[src/rtl/bin_histogram_sequencer_pkg.sv]
// Shared types and sizing for the photon-bin histogram sequencer.
// Holds the sequencer state encoding and the default counter/window widths.
package bin_histogram_sequencer_pkg;

    localparam int NUM_BINS      = 8;
    localparam int CNT_W_DEFAULT = 16;
    localparam int WIN_W_DEFAULT = 24;

    typedef enum logic [1:0] {
        IDLE    = 2'd0,
        CLEAR   = 2'd1,
        ACQUIRE = 2'd2,
        READOUT = 2'd3
    } state_t;

endpackage

[src/rtl/bin_sat_counter.sv]
// One histogram bin: a saturating photon counter with a sticky saturation flag.
// Both the count and the flag return to zero on clear.
module bin_sat_counter #(
    parameter int CNT_W = 16
) (
    input  logic             clkin,
    input  logic             rst_n,
    input  logic             clear,
    input  logic             enable,
    input  logic             inc,
    output logic [CNT_W-1:0] count,
    output logic             sat
);

    // NOTE: state registers use non-blocking assignments so that every flop samples pre-edge values.
    always_ff @(posedge clkin or negedge rst_n) begin
        if (!rst_n) begin
            count <= '0;
            sat   <= 1'b0;
        end else if (clear) begin
            count <= '0;
            sat   <= 1'b0;
        end else if (enable && inc) begin
            // Saturate at all-ones and remember that a photon was lost.
            if (&count) sat   <= 1'b1;
            else        count <= count + CNT_W'(1);
        end
    end

endmodule

[src/rtl/bin_histogram_sequencer.sv]
// Acquisition sequencer: clears eight bin counters, accumulates photon flags
// over a programmed window, then streams the counts out over a valid/ready port.
module bin_histogram_sequencer
    import bin_histogram_sequencer_pkg::*;
#(
    parameter int CNT_W = CNT_W_DEFAULT,
    parameter int WIN_W = WIN_W_DEFAULT
) (
    input  logic             clkin,
    input  logic             rst_n,
    input  logic             start,
    input  logic             abort,
    input  logic [WIN_W-1:0] window_len,
    input  logic [7:0]       bin_data,
    input  logic             rd_ready,
    output logic             rd_valid,
    output logic [2:0]       rd_bin,
    output logic [CNT_W-1:0] rd_count,
    output logic             busy,
    output logic             overflow,
    output logic             done
);

    localparam logic [2:0] LAST_BIN = 3'(NUM_BINS - 1);

    state_t             state, state_nxt;
    logic [1:0]         rst_sync;
    logic               rst_sync_n;
    logic [WIN_W-1:0]   win_cnt;
    logic [CNT_W-1:0]   cnt [NUM_BINS];
    logic [NUM_BINS-1:0] sat;
    logic               xfer;
    logic [CNT_W-1:0]   first_count;

    // NOTE: reset asserts asynchronously but releases only after two clkin edges, avoiding a metastable release.
    always_ff @(posedge clkin or negedge rst_n) begin
        if (!rst_n) rst_sync <= 2'b00;
        else        rst_sync <= {rst_sync[0], 1'b1};
    end
    assign rst_sync_n = rst_sync[1];

    for (genvar i = 0; i < NUM_BINS; i++) begin : g_bin
        bin_sat_counter #(.CNT_W(CNT_W)) u_cnt (
            .clkin  (clkin),
            .rst_n  (rst_sync_n),
            .clear  (state == CLEAR),
            .enable (state == ACQUIRE),
            .inc    (bin_data[i]),
            .count  (cnt[i]),
            .sat    (sat[i])
        );
    end

    always_ff @(posedge clkin or negedge rst_sync_n) begin
        if (!rst_sync_n) state <= IDLE;
        else             state <= state_nxt;
    end

    // NOTE: every always_comb output gets a default first, so no path can infer a latch.
    always_comb begin
        state_nxt = state;
        xfer      = (state == READOUT) && rd_valid && rd_ready;
        // Bin 0 is presented on the same edge as the final sample lands, so fold that sample in here.
        first_count = (&cnt[0]) ? cnt[0] : cnt[0] + CNT_W'(bin_data[0]);
        if (state != IDLE && abort) begin
            state_nxt = IDLE;
        end else begin
            case (state)
                IDLE:    if (start) state_nxt = CLEAR;
                CLEAR:   state_nxt = (win_cnt == '0) ? READOUT : ACQUIRE;
                ACQUIRE: if (win_cnt == WIN_W'(1)) state_nxt = READOUT;
                READOUT: if (xfer && rd_bin == LAST_BIN) state_nxt = IDLE;
                default: state_nxt = IDLE;
            endcase
        end
    end

    always_ff @(posedge clkin or negedge rst_sync_n) begin
        if (!rst_sync_n) begin
            win_cnt  <= '0;
            rd_bin   <= '0;
            rd_count <= '0;
            rd_valid <= 1'b0;
            busy     <= 1'b0;
            overflow <= 1'b0;
            done     <= 1'b0;
        end else begin
            busy     <= (state_nxt != IDLE);
            rd_valid <= (state_nxt == READOUT);
            done     <= xfer && (rd_bin == LAST_BIN) && !abort;
            overflow <= (state == CLEAR) ? 1'b0 : |sat;

            if (state == IDLE && start)  win_cnt <= window_len;
            else if (state == ACQUIRE)   win_cnt <= win_cnt - WIN_W'(1);

            // Counts are frozen in READOUT, so the next word can be fetched on the transfer edge.
            if (state_nxt != READOUT) begin
                rd_bin   <= '0;
                rd_count <= '0;
            end else if (state != READOUT) begin
                rd_bin   <= '0;
                rd_count <= (state == ACQUIRE) ? first_count : '0;
            end else if (xfer) begin
                rd_bin   <= rd_bin + 3'd1;
                rd_count <= cnt[rd_bin + 3'd1];
            end
        end
    end

endmodule

[config.mk]
export PLATFORM = asap7
export DESIGN_NAME = bin_histogram_sequencer
export DESIGN_NICKNAME = d
export VERILOG_FILES = /design/src/rtl/bin_histogram_sequencer_pkg.sv /design/src/rtl/bin_sat_counter.sv /design/src/rtl/bin_histogram_sequencer.sv
export SDC_FILE = /design/constraint.sdc
export NUM_CORES = 1
export LEC_CHECK = 0
export BUFFER_PORTS_ARGS = -buffer_cell BUFx3_ASAP7_75t_R
export CAP_MARGIN = 40
export CORE_ASPECT_RATIO = 2
export CORE_MARGIN = 0.75
export CORE_UTILIZATION = 50
export CORNER = TC
export CTS_BUF_LIST = BUFx2_ASAP7_75t_R BUFx4_ASAP7_75t_R BUFx8_ASAP7_75t_R
export CTS_CLUSTER_DIAMETER = 20
export CTS_CLUSTER_SIZE = 14
export DETAILED_ROUTE_END_ITERATION = 7
export MAX_ROUTING_LAYER = M5
export PLACE_DENSITY = 0.66
export SKIP_CTS_REPAIR_TIMING = 1
export SLEW_MARGIN = 15
export SYNTH_ARGS = -nofsm -noshare
export SYNTH_HDL_FRONTEND = slang
export SYNTH_SLANG_ARGS = --single-unit
[constraint.sdc]
# times in ps, capacitances in fF
create_clock -name clkin -period 740 [get_ports clkin]
set_input_delay 74 -clock clkin [delete_from_list [all_inputs] [get_ports clkin]]
set_output_delay 74 -clock clkin [all_outputs]
set_load 1 [all_outputs]
==> results of run 1 <==
-- flip-flops by register name (all words and copies together), names as in the netlist, 2 cells and up --
name               cells
g_bin.u_cnt.count    128
win_cnt               24
rd_count              16
g_bin.u_cnt.sat        8
rd_bin                 3
rst_sync               2
state                  2
-- cell families after synthesis --
family	count (synthesis)	share of synthesized area
other	1	0.000243
AND/OR/NAND/NOR	511	0.265
AO/OA/AOI/OAI	381	0.242
buffers and inverters	226	0.0716
XOR/XNOR	30	0.0268
flip-flops	187	0.395
-- per-stage QoR --
stage / worst slack (ps) / util / power (mW)
floorplan: 178 / - / 0.363
global placement: 291 / 0.540 / 0.383
detailed placement: 284 / 0.540 / 0.385
CTS: 281 / 0.553 / 0.584
global route: 256 / 0.555 / 0.602
finish: 263 / 0.555 / 0.584
-- final cells by class --
| class | instances | area [um^2] |
|---|---|---|
| fill | 2016 | 159 |
| multi-input combinational | 922 | 95.9 |
| sequential | 187 | 70.9 |
| tie | 188 | 8.22 |
| timing repair buffer | 72 | 6.93 |
| inverter | 145 | 6.39 |
| tap | 198 | 5.77 |
| clock buffer | 18 | 3.05 |
| clock inverter | 13 | 1.56 |
-- worst min path at each step --
stage,startpoint,end,depth (start not counted)
5_1_grt,rst_n,rst_sync[0],2
4_1_cts,rst_n,rst_sync[0],1
6_report,rst_n,rst_sync[0],2
3_3_place_gp,rst_sync[0],rst_sync[1],1
2_1_floorplan,rst_sync[0],rst_sync[1],1
3_5_place_dp,rst_sync[0],rst_sync[1],1
-- routing by layer --
metal  wire length (um)  up-vias  part of all wire
M7                    0        -                 0
M6                    0        0                 0
M5                  212        0             0.047
M4                  270       78             0.060
M3                 2640      634              0.59
M2                 1360     7799              0.30
M1                    -     4978                 -
-- placed cells by master, fill, tap and decap left out, types with 51 or more instances in the layout --
master | synthesis | final
INVx1 | 145 | 144
DFFASRHQNx1 | 187 | 187
NOR2x1 | 51 | 51
AND3x1 | 87 | 87
BUFx3 | 10 | 66
OR3x1 | 88 | 88
OA211x2 | 86 | 86
TIEHIx1 | 1 | 188
NAND2x1 | 98 | 98
AO21x1 | 103 | 103
OAI21x1 | 53 | 53
-- where the power goes --
part	switching [mW]	internal (mW)
Clock	0.115	0.0879
Sequential	0.0317	0.211
Combinational	0.0811	0.0577
Total	0.228	0.356
-- critical path: stages (launching register included) --
cell and delay [ps]:
DFFASRHQNx1 57, BUFx3 47, INVx1 64, NAND2x1 128, BUFx3 69, AND5x1 52, AO21x1 17
==> out/qor.csv, run 1 <==
metric,value,unit
Reg-to-Reg Start,state[0],
worst skew pair latency,69,ps
Final HPWL DP,3.42,mm
Die Span X,14.9,um
Worst-Margin Slew,300,ps
H-tree levels,4,
initial core utilization,0.502,
register bit count reported by yosys,187,
Iteration-0 DRC Markers,350,
CTS tree,built,
Tot GR Track Use,0.169,
first-pass GRT wire length,6.81,mm
CP Max Fanout,31,
setup_tns,0,ps
number of max-cap violations,0,
dominant cell type by area after synthesis,DFFASRHQNx1,
Cell Rows,99,
Clock transition at path regs,19,ps
Finished Cell Area,199,um^2
Placed Area,193,um^2
Layout Skew,6.48,ps
Pre-antenna DRT Iters,4,
distinct cell type count after synthesis,39,
CP Launch Point,state[0],
startpoint type of the worst setup path,flop,
Sink Count,187,
M4 Track Usage GR,0.0205,
GP Congestion,0.622,
largest cells by area after synthesis,"DFFASRHQNx1 (39%), OA211x2 (5.6%), AO21x1 (5.0%)",
largest net degree at the start of global routing,130,
vias per inst,7.74,
die height,28.3,um
layout overhead on the synthesized area,10.6,%
most frequent cells after synthesis,"DFFASRHQNx1 (187), INVx1 (145), AO21x1 (103)",
M2 Usage GRT,0.238,
gr busiest metal,M3,
layout cell share with drive strength beyond 1,0.236,
unrepaired setup endpoints after global routing,false,
cts bufs inserted,17,
routed len/inst,2.57,um
CP Capture Type,flop,
min cycle time layout,477,ps
Syn Area/Cell,0.134,um^2
FF-to-FF setup slack,263,ps
worst vdd ir,1.59,mV
Hold WC Path Type,in -> async,
die area,422,um^2
prevailing post-synth register cell,DFFASRHQNx1,
Ys Warns,1,
"Cell Area, Synth",180,um^2
WP data required,791,ps
Mapped Cells,1336,
RR Endpoint,g_bin[6].u_cnt.count[10],
Nets,1570,
Root Driver,BUFx8,
# diodes,0,
R2R cell count,6,
pwr dens,2940,mW/mm^2
sequential share of the synthesized area,0.395,
gr ovfl total,0,
Core ar.,358,um^2
Antenna Violating Nets Remaining,0,
worst hold slack,6.11,ps
FMAX,2100,MHz
Post-synth ARST share,1.00,
Port-buffer cells,59,
DR vias,13500,
total wire length,4.48,mm
Worst setup endpoint,g_bin[6].u_cnt.count[10],
Crit Path Category,reg -> reg,
DRC,0,
Max clock buf depth,2,
dpl cells,1708,
# setup viols final,0,
max-slew violations,0,
Yosys top cell area share,0.395,
Worst slew margin,0.0626,
M3 GRT Util,0.316,
vias in the first global route,12300,
status,completed,
Final period util,0.645,
I/O Pins,60,
final hold vios,0,
"Arr. time, crit path",528,ps
Final Instance Count excl. Fillers,1743,
"count leader, synth",DFFASRHQNx1,
P_leak,151,nW
Note: power is estimated with default switching activity, not from simulation.
==> run 2, diff against run 1 <==
clock period = 440 ps   (was 740 ps; I/O delays follow)
==> run 2 against run 1 <==
Largest cell class unchanged. Global-route usage is 0.13 points higher. Sequential power is 67% higher. Final area up 0.59%. Cell count grew 1.1%. Sequential share of layout area down 0.21 points. Critical path depth down 3. Non-clock buffer count rose by 19. Wire length rose by 0.69%.
==> out/qor.csv, run 2 (synthesis gave the netlist of run 1 again) <==
metric,value,unit,change
Clk network pwr share,0.355,,was 0.347
Sink Count,187,,unchanged
Antenna Violating Nets Remaining,0,,unchanged
final hold vios,0,,unchanged
GP Congestion,0.651,,was 0.622
vias in the first global route,12300,,about the same
initial core utilization,0.502,,unchanged
worst vdd ir,2.87,mV,was 1.59 mV
die height,28.3,um,unchanged
I/O Pins,60,,unchanged
P_leak,153,nW,was 151 nW
Switching Fraction,0.385,,was 0.390
unrepaired setup endpoints after global routing,false,,unchanged
Crit-path slowest cell,DFFASRHQNx1,,was NAND2x1
# setup viols final,0,,unchanged
"commonest non-fill, non-tap cells in the layout","TIEHIx1 (188), DFFASRHQNx1 (187), INVx1 (144)",,unchanged
# diodes,0,,unchanged
Root Driver,BUFx8,,unchanged
DR vias,13600,,was 13500
Pre-antenna DRT Iters,4,,unchanged
pwr dens,5010,mW/mm^2,was 2940 mW/mm^2
Comb pwr share,0.243,,was 0.238
DRC,0,,unchanged
Port-buffer cells,59,,unchanged
gr ovfl total,0,,unchanged
die area,422,um^2,unchanged
Layout Skew,6.07,ps,was 6.48 ps
Worst-Margin Slew,218,ps,was 300 ps
vias per inst,7.74,,about the same
Internal Power,0.616,mW,was 0.356 mW
"commonest non-fill, non-tap cell in the layout",TIEHIx1,,unchanged
sw power,0.385,mW,was 0.228 mW
Biggest register,g_bin.u_cnt.count,,unchanged
status,completed,,unchanged
Flop pwr share,0.403,,was 0.415
Clock transition at path regs,21,ps,was 19 ps
Cell Rows,99,,unchanged
startpoint type of the worst setup path,flop,,unchanged
max-slew violations,0,,unchanged
Max clock buf depth,2,,unchanged
first-pass GRT wire length,6.88,mm,was 6.81 mm
R2R cell count,6,,unchanged
worst skew pair latency,68,ps,was 69 ps
Worst slew margin,0.320,,was 0.0626
setup_tns,0,ps,unchanged
routed len/inst,2.56,um,was 2.57 um
Final HPWL DP,3.48,mm,was 3.42 mm
register area,70.9,um^2,unchanged
largest net degree at the start of global routing,84,,was 130
CP Capture Type,output port,,was flop
Final period util,0.807,,
Regs by FF count,"g_bin.u_cnt.count: 128 flops, win_cnt: 24 flops, rd_count: 16 flops",,unchanged
FF-to-FF setup slack,85,ps,was 263 ps
CTS tree,built,,unchanged
slack of the critical path,84.9,ps,was 263 ps
RR Endpoint,rd_count[0],,was g_bin[6].u_cnt.count[10]
Core ar.,358,um^2,unchanged
Multi-input gate area,95.9,um^2,unchanged
Iteration-0 DRC Markers,274,,was 350
Nets,1589,,was 1570
number of max-cap violations,0,,unchanged
Die Span X,14.9,um,unchanged
layout overhead on the synthesized area,11.2,%,was 10.6%
max FFs per register,128,,unchanged
cts bufs inserted,17,,unchanged
"slowest stage delay, CP",80,ps,was 128 ps
CP Max Fanout,83,,was 31
Filler cells,2032,,was 2016
WP data required,396,ps,was 791 ps
Hold WC Path Type,in -> async,,unchanged
min cycle time layout,355,ps,
crit path cell chain,BUFx10 -> INVx1 -> BUFx3,,was BUFx3 -> INVx1 -> NAND2x1 -> BUFx3 -> AND5x1 -> AO21x1
Tot GR Track Use,0.170,,was 0.169
total wire length,4.51,mm,was 4.48 mm
Reg-to-Reg Start,g_bin[0].u_cnt.count[0],,was state[0]
layout cell share with drive strength beyond 1,0.246,,was 0.236
DP Worst Slack,95.8,ps,was 284 ps
FMAX,2820,MHz,
"Arr. time, crit path",311,ps,was 528 ps
H-tree levels,4,,unchanged
Crit Path Category,reg -> out,,was reg -> reg
==> run 2: changes by cell type in the layout (fill, tap and decap cells not counted), sizes merged <==
cell / delta
INV: +2
BUF: +20
CKINVDC: -2
==> run 2: cell type report <==
type                       count  share of cell area
tap                          198              0.0289
timing repair buffer          91              0.0411
tie                          188              0.0411
inverter                     145              0.0320
multi-input combinational    922               0.480
sequential                   187               0.355
clock buffer                  19              0.0166
clock inverter                13             0.00569
==> run 2: per-stage QoR <==
stage	hold WS [ps]	power [mW]	instance area, um^2	util	instances
floorplan	22.8	0.610	188	-	1523
global placement	34.9	0.649	195	0.544	1721
detailed placement	35.0	0.652	195	0.544	1721
CTS	-43.0	0.999	199	0.556	1753
global route	2.21	1.03	200	0.558	1763
finish	6.27	1.00	200	0.558	1763
==> run 2: power groups by stage <==
stage	registers, mW	clock network [mW]	logic (mW)
floorplan	0.399	0	0.212
finish	0.403	0.355	0.243
CTS	0.403	0.356	0.240
global route	0.406	0.372	0.255
global placement	0.411	0	0.238
detailed placement	0.412	0	0.239
==> run 2: how the worst max path moves through the flow <==
stage | to | from | slack (ps) | cells after the start
2_1_floorplan | g_bin[2].u_cnt.count[14] | g_bin[2].u_cnt.count[0] | 126 | 6
3_3_place_gp | rd_count[0] | g_bin[0].u_cnt.count[0] | 100 | 6
3_5_place_dp | rd_count[0] | g_bin[0].u_cnt.count[0] | 96 | 6
4_1_cts | rd_bin[1] | rd_bin[1] | 86 | 3
5_1_grt | rd_bin[1] | rd_bin[1] | 74 | 3
6_report | rd_bin[1] | rd_bin[1] | 85 | 3
==> run 2: critical path, delay by kind of cell, from the launching register on <==
family | cells | cell delay [ps]
buf+inv | 3 | 143
flops | 1 | 80
==> run 2: layer usage <==
metal	up-vias	GRT usage	routed length [um]
M5	0	0.0366	136
M3	695	0.330	2740
M1	5017	-	-
M2	7886	0.239	1360
M4	50	0.0180	275
M6	0	-	0
M7	-	-	0
